`config.mk`:
```
export PLATFORM = asap7
export DESIGN_NAME = hazard_ctrl
export DESIGN_NICKNAME = d
export VERILOG_FILES = /design/src/rtl/hazard_ctrl.sv
export SDC_FILE = /design/constraint.sdc
export NUM_CORES = 1
export LEC_CHECK = 0
export BUFFER_PORTS_ARGS = -buffer_cell BUFx2_ASAP7_75t_R
export CAP_MARGIN = 5
export CORE_UTILIZATION = 50
export CORNER = BC
export CTS_CLUSTER_SIZE = 25
export DETAILED_ROUTE_END_ITERATION = 8
export GPL_ROUTABILITY_DRIVEN = 0
export PLACE_DENSITY = 0.74
export SYNTH_ARGS = -nofsm -noshare
export SYNTH_HDL_FRONTEND = slang
export SYNTH_SLANG_ARGS = --single-unit
```
`constraint.sdc`:
```
# times in ps, capacitances in fF
create_clock -name clk -period 330 [get_ports clk]
set_input_delay 16.5 -clock clk [delete_from_list [all_inputs] [get_ports clk]]
set_output_delay 16.5 -clock clk [all_outputs]
set_load 5 [all_outputs]
```
`src/rtl/hazard_ctrl.sv`:
```
// ============================================================================
// Module   : hazard_ctrl
// Purpose  : 5-stage pipeline hazard/stall/flush control with MDU wait FSM
// Revision : 1.0
// ============================================================================
`default_nettype none

module hazard_ctrl #(
  parameter int unsigned MDU_CYCLES = 4
) (
  input  logic        clk,
  input  logic        reset,
  input  logic [4:0]  ID_rs,
  input  logic [4:0]  ID_rt,
  input  logic        ID_uses_rt,
  input  logic        ID_jump,
  input  logic        EX_mem_read,
  input  logic [4:0]  EX_rt,
  input  logic        EX_branch_taken,
  input  logic        EX_mdu_start,
  output logic        PC_wr_en,
  output logic        IF_ID_wr_en,
  output logic        IF_ID_flush,
  output logic        ID_EX_flush,
  output logic        EX_stall,
  output logic        busy,
  output logic [15:0] stall_count
);

  localparam logic [7:0]  c_MDU_LOAD = 8'(MDU_CYCLES - 1);
  localparam logic [15:0] c_SC_MAX   = 16'hFFFF;

  typedef enum logic [1:0] {
    RUN      = 2'd0,
    MDU_WAIT = 2'd1,
    MDU_DONE = 2'd2
  } state_t;

  state_t      r_state;
  state_t      w_state_nxt;
  logic [7:0]  r_cnt;
  logic [7:0]  w_cnt_nxt;
  logic [15:0] r_stall_count;
  logic        w_load_use;

  assign w_load_use = EX_mem_read && (EX_rt != 5'd0) &&
                      ((EX_rt == ID_rs) || (ID_uses_rt && (EX_rt == ID_rt)));

  always_ff @(posedge clk) begin
    if (reset) begin
      r_state       <= RUN;
      r_cnt         <= 8'd0;
      r_stall_count <= 16'd0;
    end else begin
      r_state <= w_state_nxt;
      r_cnt   <= w_cnt_nxt;
      if (!PC_wr_en && (r_stall_count != c_SC_MAX))
        r_stall_count <= r_stall_count + 16'd1;
    end
  end

  always_comb begin
    w_state_nxt = r_state;
    w_cnt_nxt   = r_cnt;
    PC_wr_en    = 1'b1;
    IF_ID_wr_en = 1'b1;
    IF_ID_flush = 1'b0;
    ID_EX_flush = 1'b0;
    EX_stall    = 1'b0;
    busy        = 1'b0;

    if (reset) begin
      w_state_nxt = RUN;
      w_cnt_nxt   = 8'd0;
      PC_wr_en    = 1'b0;
      IF_ID_wr_en = 1'b0;
      IF_ID_flush = 1'b1;
      ID_EX_flush = 1'b1;
    end else begin
      case (r_state)
        MDU_WAIT: begin
          PC_wr_en    = 1'b0;
          IF_ID_wr_en = 1'b0;
          EX_stall    = 1'b1;
          busy        = 1'b1;
          w_cnt_nxt   = r_cnt - 8'd1;
          if (r_cnt == 8'd1)
            w_state_nxt = MDU_DONE;
        end
        default: begin
          // MDU_DONE always hands back to RUN; the finished op leaves EX now
          if (r_state == MDU_DONE)
            w_state_nxt = RUN;
          if (EX_branch_taken) begin
            IF_ID_flush = 1'b1;
            ID_EX_flush = 1'b1;
          end else if (EX_mdu_start && (r_state == RUN)) begin
            PC_wr_en    = 1'b0;
            IF_ID_wr_en = 1'b0;
            EX_stall    = 1'b1;
            w_state_nxt = MDU_WAIT;
            w_cnt_nxt   = c_MDU_LOAD;
          end else if (w_load_use) begin
            PC_wr_en    = 1'b0;
            IF_ID_wr_en = 1'b0;
            ID_EX_flush = 1'b1;
          end else if (ID_jump) begin
            IF_ID_flush = 1'b1;
          end
        end
      endcase
    end
  end

  assign stall_count = r_stall_count;

endmodule

`default_nettype wire
```
# After elaboration in Yosys (flattened, before gate mapping)

Index checks and enable logic that the tools add are counted.

$add $sub $neg: 2
Multiply operators: 0
Divide/modulo/power cells: 0
$lt $le $gt $ge: 0
Equal/unequal tests: 8
Shift operators: 0
Mux-type cells: 30
Bitwise gates (word level): 0
Reduce and logical (&&, ||, !) cells: 11

Operators by type and width:

| cell                  | count |
|---|---|
| $mux 8                | 3 |
| $mux 1                | 22 |
| $add 16x1->16 const B | 1 |
| $ne 16x16->1 const B  | 1 |
| $eq 5x5->1            | 2 |
| $mux 2                | 5 |
| $eq 8x1->1 const B    | 1 |
| $sub 8x1->8 const B   | 1 |
| $logic_and 1x1->1     | 5 |
| $reduce_bool 5->1     | 1 |
| $eq 2x1->1 const B    | 1 |
| $eq 2x2->1 const B    | 1 |
| $logic_not 2->1       | 1 |
| $ne 2x1->1 const B    | 1 |
| $ne 2x2->1 const B    | 1 |
| $reduce_and 2->1      | 1 |
| $reduce_bool 2->1     | 1 |
| $logic_not 1->1       | 1 |
| $logic_or 1x1->1      | 1 |

Register bits after elaboration: 26
Latch bits: 0
Memory bits (writable): 0
ROM bits: 0
Input port bits: 22
Output and inout bits: 22
Memories kept: 0

# Depth between registers and ports, before layout

Gate-level depths: netlist of run 1.

Word-level depth: 11
Mapped depth: 8

# Worst setup path after synthesis of run 1

No wires, ideal clock.

Path kind: flip-flop to flip-flop
Start: register r_stall_count[4], in the netlist stall_count[4]
End: register r_stall_count[12], in the netlist stall_count[12]
Library setup time: 15.2 ps
Data arrival time: 212.8 ps
Required time: 314.8 ps
Setup slack: 102.0 ps
Stages on the path, launching flop included: 9
Period minus slack after synthesis: 228.0 ps
Cell sequence: DFFHQNx1 OR5x1 BUFx6f OR4x2 OR3x1 BUFx6f AND5x1 NAND2x1 AND3x2

Word-level cells in the longest chain between the ends: 2
Elaborated cells between the ends (all ways): 3
Those cells by class: add/sub: 1; eq/ne: 1; reduce/logical: 1

RTL lines:

| element                                               | line | text |
|---|---|---|
| from (decl)                                           | 43   | `logic [15:0] r_stall_count;` |
| from (signal assigned)                                | 58   | `r_stall_count <= r_stall_count + 16'd1;` |
| branches (longest 2 deep; another with $add 16x1->16) | --   |  |

Several ways; the timed one is not identified.
A chain may end at the register's enable or synchronous reset.

# Final worst setup path of run 1

Start: register r_state[0]
End: output port IF_ID_wr_en

Word-level cells in the longest chain between the ends: 6
Elaborated cells between the ends (all ways): 7
Those cells by class: eq/ne: 1; mux: 4; reduce/logical: 2

RTL lines:

| element                | line | text |
|---|---|---|
| from (decl)            | 39   | `state_t r_state;` |
| from (signal assigned) | 55   | `r_state <= w_state_nxt;` |
| $logic_not 2->1        | 97   | `end else if (EX_mdu_start && (r_state == RUN)) begin` |
| $logic_and 1x1->1      | 97   |  |
| $mux 1                 | 97   |  |
| $mux 1                 | 94   | `if (EX_branch_taken) begin` |
| $mux 1 (*)             | 80   | `case (r_state)` |
| $mux 1 (*)             | 72   | `if (reset) begin` |
| to (decl)              | 22   | `output logic IF_ID_wr_en,` |

Mark *: on every way between the ends. The rest lies on a longest branch, timed or not.

==> flow_metrics.env, run 1 <==
export IMPL_vias_per_cell=6.292
export IMPL_drt_first_pass_iters=3
export IMPL_postCtsSetupBuffers=0
export IMPL_cap_viol_max_count=0
export IMPL_ctsResizeCount=0
export IMPL_synth_seq_cells=26
export IMPL_final_area_um2=27.79
export IMPL_postCtsHoldBufs=1
export IMPL_drtIter0Drc=23
export IMPL_synth_cells=198
export IMPL_drt_wirelength_per_cell_um=1.472
export IMPL_io_buffers=43
export IMPL_crit_path_start="r_state[0]$_SDFFE_PP0P_"
export IMPL_io_pins=44
export IMPL_grt_max_degree=23
export IMPL_grt_pass1_wl_um=699
export IMPL_worst_pin_slew_ps=113.9
export IMPL_cts_sinks=26
export IMPL_synth_top_cell_by_area="DFFHQNx1"
export IMPL_root_buffer="BUFx2"
export IMPL_track_usage_pct=6.809
export IMPL_ctsHtreeMaxLevel=1
export IMPL_clk_pin_slew_ps=34
export IMPL_dieArea_um2=78.73
export IMPL_rows=25
export IMPL_r2r_end="stall_count[12]$_SDFFE_PP0P_"
export IMPL_die_x_um=8.873
export IMPL_synth_most_common_cell="INVx1"
export IMPL_cts_buffers_inserted=3
export IMPL_slew_headroom_pct=64.41
export IMPL_wl_m2_um=163
export IMPL_yosysWarnings=1
export IMPL_dp_hpwl_um=343.4
export IMPL_worst_clock_skew_ps=3.627
export IMPL_hold_class="in -> reg"
export IMPL_max_vdd_ir_drop_mv=2.360
export IMPL_yosys_top_cells_count="INVx1 (29), DFFHQNx1 (26), AO21x1 (20), NAND2x1 (17), AND3x1 (13)"
export IMPL_syn_area_um2=23.62
export IMPL_hold_viol=0
export IMPL_core_um2=45.93
export IMPL_fmax_mhz=3975
export IMPL_clk_latency_ps=38
export IMPL_cp_start_kind="flip-flop"
export IMPL_placed_cell_area_um2=27.43
export IMPL_min_path_cells=3
export IMPL_setup_viol=0
export IMPL_crit_path_end_kind="primary output"
export IMPL_p_leak_nw=17.27
export IMPL_reg2reg_from="stall_count[3]$_SDFFE_PP0P_"
export IMPL_area_growth_pct=17.65
export IMPL_overflow=0
export IMPL_grt_pass1_vias=1717
export IMPL_wl_m3_um=209
export IMPL_start_util_pct=51.43
export IMPL_tns_ps=0
export IMPL_drc=0
export IMPL_status="finished clean"
export IMPL_period_needed_ps=251.6
export IMPL_dieHeight_um=8.873
export IMPL_ff2ff_path_depth=6
export IMPL_synth_async_reset_ratio_pct=0
export IMPL_r2r_setup_slack_ps=79
export IMPL_tritoncts="built"
export IMPL_final_nets=261
export IMPL_synth_area_leaders="DFFHQNx1 (32%), AO21x1 (7.4%), NAND2x1 (6.3%), XNOR2x2 (5.4%), INVx1 (5.4%)"
export IMPL_worstPathArrival_ps=235
export IMPL_period_share_pct=76.24
export IMPL_clk_path_buf_depth=2
export IMPL_drive_above_1_share_pct=33.19
export IMPL_syn_nets=220
export IMPL_critPathKind="reg -> out"
export IMPL_seq_area_frac_synth_pct=32.10
export IMPL_critPathMaxFanout=9
export IMPL_grt_setup_unrepaired="no"
export IMPL_p_per_area_nw_per_um2=9173
export IMPL_dr_wl_m4_um=36
export IMPL_wl_um=424
export IMPL_final_max_slew_viol_count=0
export IMPL_synth_top_flop_cell="DFFHQNx1"
export IMPL_diodes=0
export IMPL_final_antenna_net_count=0
export IMPL_hp_start="reset"
export IMPL_synth_top_area_share_pct=32.10
export IMPL_min_to="r_cnt[3]$_SDFFE_PP0P_"
export IMPL_worstPathRequired_ps=314
export IMPL_routed_via_count=1812
export IMPL_syn_area_per_cell_um2=0.1193
export IMPL_synth_cell_types=26
==> through the flow <==
stage                     worst slack, ps  power [mW]  util (%)  cells  hold WS, ps
after detailed placement            82.01      0.2064     59.71    283        41.19
final                               78.40      0.2549     60.51    288        8.654
after CTS                           78.42      0.2557     60.51    288        8.863
after global routing                69.03      0.2612     60.51    288        9.021
after global placement              83.55      0.2060     59.71    283        40.83
after floorplan                     102.0      0.1933         -    198        34.29
==> cells by family after synthesis <==
group / Yosys count / share of synthesized area, %
AOI/OAI and AO/OA: 40 / 17.96
xor gates and xnor gates: 9 / 6.111
buffers and inverters: 38 / 9.074
DFF: 26 / 32.10
and+or+nand+nor: 85 / 34.75
==> power by group <==
group | internal (mW) | switching [mW] | total [mW]
Combinational | 0.0319 | 0.0380 | 0.0699
Sequential | 0.126 | 0.00569 | 0.132
Clock | 0.0144 | 0.0386 | 0.0530
==> final cells by class <==
cell class	count	area, µm²
Multi-Input combinational cell	134	13.89
Clock buffer	3	0.2187
Fill cell	286	18.14
Inverter	29	1.268
Clock inverter	1	0.07290
Tap cell	50	1.458
Sequential cell	26	7.582
Timing Repair Buffer	45	3.295
==> critical path: stages (launching register included) <==
cell and delay [ps]:
DFFHQNx1 52, INVx1 22, AO21x1 28, AO21x1 19, AO21x1 32, INVx1 19
BUFx2 23
==> placed cells by master (no fill, tap or decap) <==
cell type and instances:
AND3x1 13, AOI21x1 8, XOR2x2 1, NOR2x1 10
INVx3 1, OA211x2 4, XNOR2x2 8, BUFx2 47
AOI211x1 2, AND4x1 9, AO21x2 1, OR3x1 11
NOR3x1 4, DFFHQNx1 26, OR4x1 1, AND2x2 6
OA21x2 4, OR2x2 1, AND3x2 3, OR5x1 4
AO21x1 20, AO31x2 1, OR4x2 1, AND5x1 5
INVx1 29, BUFx3 1, NAND2x1 17
==> state kept, by name (all words and copies together), names as in the netlist <==
register and count:
r_cnt 8, r_state 2, stall_count 16
==> per-layer routing <==
metal  vias up  track usage [%]  part of all wire [%]
M5           0            2.492                   3.8
M4          20            2.907                   8.5
M3          82            14.04                    49
M2         948            13.62                    38
M6           0                0                     0
M7           -                0                     0
M1         762                -                     -
==> worst max-delay path by stage <==
stage	slack [ps]	end	cells past startpoint
finish	78	IF_ID_wr_en	6
global route	69	IF_ID_wr_en	6
CTS	78	PC_wr_en	6
detailed placement	82	stall_count[12]$_SDFFE_PP0P_	6
global placement	84	stall_count[12]$_SDFFE_PP0P_	6
floorplan	102	stall_count[12]$_SDFFE_PP0P_	8
Power figures use the tool's default switching activity.
==> run 2: changes to the inputs <==
ABC_AREA = 1   (was default)
PLACE_DENSITY = 0.76   (was 0.74)
clock period = 225 ps   (was 330 ps; I/O delays follow)
==> run 2 against run 1 <==
Compared with the run above:
- sequential power grew 48%
- hold slack got worse by 7.9 ps
- register-to-register slack worse by 67 ps
- final area up 16%
==> flow_metrics.env, run 2 <==
export IMPL_status="finished clean"
export IMPL_fill_cells=310
export IMPL_syn_area_um2=27.08
export IMPL_final_area_um2=32.21
export IMPL_final_max_slew_viol_count=0
export IMPL_track_usage_pct=6.146
export IMPL_yosys_top_cells_count="INVx1 (39), DFFHQNx1 (26), AOI21x1 (23), NAND2x1 (23), OAI21x1 (19)"
export IMPL_wl_um=431
export IMPL_largest_register_ffs=16
export IMPL_instances_no_fill=323
export IMPL_synth_area_leaders="DFFHQNx1 (28%), AOI21x1 (9.9%), XOR2x2 (8.3%), OAI21x1 (8.2%), NAND2x1 (7.4%)"
export IMPL_synth_cell_types=27
export IMPL_drive_above_1_share_pct=37.27
export IMPL_path_buf_inv=3
export IMPL_crit_family="buffers and inverters"
export IMPL_crit_path_end_kind="primary output"
export IMPL_critPathMaxFanout=19
export IMPL_cap_viol_max_count=0
export IMPL_critPathKind="reg -> out"
export IMPL_tns_ps=0
export IMPL_hold_viol=0
export IMPL_crit_slowest_cell="DFFHQNx1"
export IMPL_io_buffers=43
export IMPL_synth_top_area_share_pct=28.00
export IMPL_cts_buffers_inserted=3
export IMPL_p_total_uw=397.5
export IMPL_vias_per_cell=5.941
export IMPL_worstPathArrival_ps=206
export IMPL_grt_setup_unrepaired="no"
export IMPL_period_share_pct=96.35
export IMPL_io_pins=44
export IMPL_dieHeight_um=9.358
export IMPL_synth_most_common_cell="INVx1"
export IMPL_root_buffer="BUFx2"
export IMPL_synth_cells=223
export IMPL_diodes=0
export IMPL_hold_class="in -> reg"
export IMPL_synth_top_cell_by_area="DFFHQNx1"
export IMPL_synth_seq_cells=26
export IMPL_cp_start_kind="flip-flop"
export IMPL_dieArea_um2=87.57
export IMPL_final_common_cell="BUFx2"
export IMPL_yosysWarnings=1
export IMPL_worst_clock_skew_ps=3.374
export IMPL_core_um2=51.18
export IMPL_drt_first_pass_iters=3
export IMPL_area_growth_pct=18.96
export IMPL_dp_hpwl_um=348.4
export IMPL_start_util_pct=52.91
export IMPL_clk_path_buf_depth=2
export IMPL_final_nets=294
export IMPL_rows=26
export IMPL_worst_pin_slew_ps=56.87
export IMPL_max_vdd_ir_drop_mv=4.389
export IMPL_ctsHtreeMaxLevel=1
export IMPL_overflow=0
export IMPL_dp_cells=315
export IMPL_fmax_mhz=4613
export IMPL_clk_latency_ps=38
export IMPL_syn_area_per_cell_um2=0.1214
export IMPL_setup_viol=0
export IMPL_hp_start="reset"
export IMPL_tritoncts="built"
export IMPL_syn_nets=245
export IMPL_drtIter0Drc=29
export IMPL_worstPathRequired_ps=214
export IMPL_final_core_util_pct=62.93
export IMPL_synth_async_reset_ratio_pct=0
export IMPL_routed_via_count=1919
export IMPL_layout_common_cells="BUFx2 (47), INVx1 (39), DFFHQNx1 (24)"
export IMPL_drt_wirelength_per_cell_um=1.334
export IMPL_critPathMaxStageDelay_ps=51
export IMPL_die_x_um=9.358
export IMPL_clk_pin_slew_ps=33
export IMPL_seq_area_frac_synth_pct=28.00
export IMPL_drc=0
export IMPL_path_cells="INVx1 -> AO21x1 -> NAND2x1 -> AOI21x1 -> BUFx6f -> BUFx2"
export IMPL_cts_sinks=26
export IMPL_crit_path_start="r_state[1]$_SDFFE_PP0P_"
export IMPL_reg2reg_from="stall_count[1]$_SDFFE_PP0P_"
export IMPL_slew_headroom_pct=82.23
export IMPL_synth_top_flop_cell="DFFHQNx1"
export IMPL_placed_cell_area_um2=31.39
export IMPL_p_leak_nw=19.87
export IMPL_grt_pass1_vias=1838
export IMPL_grt_max_degree=20
export IMPL_final_antenna_net_count=0
export IMPL_grt_pass1_wl_um=717
export IMPL_p_per_area_nw_per_um2=12340
export IMPL_period_needed_ps=216.8
==> run 2: changes by cell type in the layout (fill, tap and decap cells not counted), moves of 10 or more <==
cell,before,now
OR3x1,11,1
OAI21x1,0,19
XOR2x2,1,14
AOI21x1,8,23
AO21x1,20,7
INVx1,29,39
==> run 2: final timing paths <==
path                                   to  slack, ps  cells past startpoint
min reg2reg  stall_count[14]$_SDFFE_PP0P_         51                      3
max                           IF_ID_wr_en          8                      6
max reg2reg  stall_count[13]$_SDFFE_PP0P_         12                      9
min          stall_count[13]$_SDFFE_PP0P_        0.8                      3
==> run 2: worst register-to-register path, delay by kind of cell, from the launching register on <==
kind            cells  stage delay, ps
buf+inv             1              18
simple gates        7             122
compound gates      1               8
flops               1              55
==> run 2: repair_timing <==
action / CTS / global route
endpoints found under the hold margin: 6 / 0
endpoints found under the setup margin: 2 / 16
setup buffers: 0 / 3
resized for setup: 1 / 4
hold buffers: 1 / 0
cloned: 0 / 0
==> run 2: cell families after synthesis <==
| logic type | after synthesis | synth area share [%] |
|---|---|---|
| buffers and inverters | 48 | 9.262 |
| xor gates and xnor gates | 15 | 8.885 |
| AOI/OAI and AO/OA | 64 | 26.49 |
| and+or+nand+nor | 70 | 27.36 |
| DFF | 26 | 28.00 |
==> run 2: per-layer routing <==
layer | wire length, µm | global-route usage (%) | up-vias
M5 | 20 | 2.398 | 0
M1 | - | - | 805
M3 | 203 | 12.17 | 76
M2 | 175 | 12.90 | 1016
M7 | 0 | 0 | -
M4 | 31 | 2.438 | 22
M6 | 0 | 0 | 0
==> run 2: metrics by stage <==
stage | worst slack, ps | hold WS (ps)
floorplan | 4.711 | 28.88
finish | 8.222 | 0.7922
global route | 1.305 | 0.1357
CTS | 2.159 | 0.6724
detailed placement | 4.371 | 32.25
global placement | 7.662 | 31.75
==> run 2: final cells by class <==
cell class	count	area, µm²	area share [%]
sequential	26	7.611	23.63
timing repair buffer	51	3.937	12.22
tap	52	1.516	4.708
inverter	41	1.823	5.659
clock buffer	4	0.3353	1.041
multi-input combinational	149	16.99	52.74
==> run 2: power by group <==
group / internal (mW) / total [mW] / switching, mW
logic: 0.0542 / 0.119 / 0.0648
clock network: 0.0290 / 0.0832 / 0.0542
registers: 0.186 / 0.195 / 0.00935
==> run 3: changes to the inputs <==
ABC_AREA = default   (was 1)
PLACE_DENSITY = 0.74   (was 0.76)
clock period = 260 ps   (was 225 ps; I/O delays follow)
==> run 3 against run 2 <==
Compared with the run above:
- non-clock buffer count decreased by 4
- sequential power decreased by 14%
- via count decreased by 6.9%
- register-to-register slack improved by 14 ps
- combinational power decreased by 25%
- clock power decreased by 19%
- worst setup slack got worse by 0.076 ps
- largest power group unchanged
- hold slack improved by 4.6 ps
- cell count decreased by 10%
- die area decreased by 10%
- sequential share of layout area increased by 3.4 points
- global-route usage increased by 0.88 points
==> flow_metrics.env, run 3 (synthesis gave the netlist of run 1 again) <==
export IMPL_status="finished clean"
export IMPL_drt_first_pass_iters=2
export IMPL_drive_above_1_share_pct=33.75
export IMPL_final_common_cell="BUFx2"
export IMPL_p_per_area_nw_per_um2=11560
export IMPL_final_core_util_pct=61.02
export IMPL_postCtsHoldBufs=1
export IMPL_final_max_slew_viol_count=0
export IMPL_grt_pass1_wl_um=727
export IMPL_cts_sinks=26
export IMPL_fill_cells=273
export IMPL_instances_no_fill=290
export IMPL_io_pins=44
export IMPL_postCtsSetupBuffers=0
export IMPL_tns_ps=0
export IMPL_min_path_cells=3
export IMPL_clk_latency_ps=38
export IMPL_ctsResizeCount=0
export IMPL_cp_start_kind="flip-flop"
export IMPL_clk_pin_slew_ps=34
export IMPL_dieArea_um2=78.73
export IMPL_rows=25
export IMPL_clk_path_buf_depth=2
export IMPL_critPathMaxStageDelay_ps=52
export IMPL_regArea_um2=7.582
export IMPL_worst_pin_slew_ps=115.3
export IMPL_period_share_pct=96.87
export IMPL_busiest_layer="M2"
export IMPL_drc=0
export IMPL_critPathMaxFanout=26
export IMPL_overflow=0
export IMPL_track_usage_pct=7.025
export IMPL_grt_pass1_vias=1741
export IMPL_fmax_mhz=3971
export IMPL_area_growth_pct=18.64
export IMPL_layout_common_cells="BUFx2 (47), INVx1 (29), DFFHQNx1 (26)"
export IMPL_grt_max_degree=27
export IMPL_wl_um=429
export IMPL_setup_viol=0
export IMPL_ctsHtreeMaxLevel=1
export IMPL_grt_setup_unrepaired="no"
export IMPL_cp_common_cell="AO21x1"
export IMPL_p_total_uw=323.8
export IMPL_core_um2=45.93
export IMPL_worstPathArrival_ps=239
export IMPL_vias_per_cell=6.162
export IMPL_ff2ff_path_depth=6
export IMPL_worst_clock_skew_ps=3.565
export IMPL_pre_cts_ws_ps=26.26
export IMPL_dp_cells=285
export IMPL_tritoncts="built"
export IMPL_start_util_pct=51.43
export IMPL_m4_usage_pct=3.436
export IMPL_path_cells="INVx1 -> AO21x1 -> AO21x1 -> AO21x1 -> BUFx6f -> INVx1 -> BUFx2"
export IMPL_final_antenna_net_count=0
export IMPL_dp_hpwl_um=345.6
export IMPL_worstPathRequired_ps=247
export IMPL_final_nets=263
export IMPL_crit_path_end_kind="primary output"
export IMPL_diodes=0
export IMPL_drtIter0Drc=23
export IMPL_dieHeight_um=8.873
export IMPL_hold_class="in -> reg"
export IMPL_root_buffer="BUFx2"
export IMPL_multiInputGateArea_um2=13.89
export IMPL_use_m2_pct=14.35
export IMPL_slew_headroom_pct=63.97
export IMPL_cts_buffers_inserted=3
export IMPL_critPathKind="reg -> out"
export IMPL_largest_register_ffs=16
export IMPL_crit_slowest_cell="DFFHQNx1"
export IMPL_grtUsagem3_pct=14.24
export IMPL_routed_via_count=1787
export IMPL_setup_slack_ps=8.146
export IMPL_period_needed_ps=251.9
export IMPL_hold_viol=0
export IMPL_cap_viol_max_count=0
export IMPL_die_x_um=8.873
export IMPL_p_leak_nw=17.67
export IMPL_io_buffers=43
export IMPL_max_vdd_ir_drop_mv=3.275
export IMPL_drt_wirelength_per_cell_um=1.479
==> run 3: metal layers <==
layer / vias up / share of wire (%) / wire, µm
M7: - / 0 / 0
M6: 0 / 0 / 0
M5: 0 / 3.0 / 13
M4: 18 / 11 / 46
M3: 82 / 48 / 206
M2: 921 / 38 / 163
M1: 766 / - / -
==> run 3: final timing paths <==
| kind | from | endpoint | slack [ps] |
|---|---|---|---|
| max | r_state[0]$_SDFFE_PP0P_ | PC_wr_en | 8 |
| min | reset | stall_count[15]$_SDFFE_PP0P_ | 5 |
| max reg2reg | stall_count[13]$_SDFFE_PP0P_ | stall_count[3]$_SDFFE_PP0P_ | 26 |
| min reg2reg | stall_count[15]$_SDFFE_PP0P_ | stall_count[15]$_SDFFE_PP0P_ | 45 |
==> run 3: cell type report <==
type / count / area share, %
clock buffers: 3 / 0.7804
clock inverters: 1 / 0.2601
well taps: 50 / 5.203
repair buffers: 47 / 12.59
inverters: 29 / 4.527
multi-input cells: 134 / 49.58
flip-flops and latches: 26 / 27.06
==> run 3: worst max-delay path, delay by kind of cell, from the launching register on <==
family | cells | cell delay (ps)
flops | 1 | 52
buf+inv | 4 | 81
compound gates | 3 | 65
==> run 3: where the power goes <==
part / switching [mW] / total [mW] / internal (mW)
combinational: 0.0481 / 0.0892 / 0.0411
sequential: 0.00721 / 0.168 / 0.160
clock: 0.0488 / 0.0670 / 0.0183
total: 0.104 / 0.324 / 0.220
==> run 3: metrics by stage <==
step | hold slack (ps) | cell area, µm²
2_1_floorplan | 30.79 | 23.62
3_3_place_gp | 37.66 | 27.66
3_5_place_dp | 37.50 | 27.66
4_1_cts | 5.090 | 28.02
5_1_grt | 5.829 | 28.02
6_report | 5.416 | 28.02
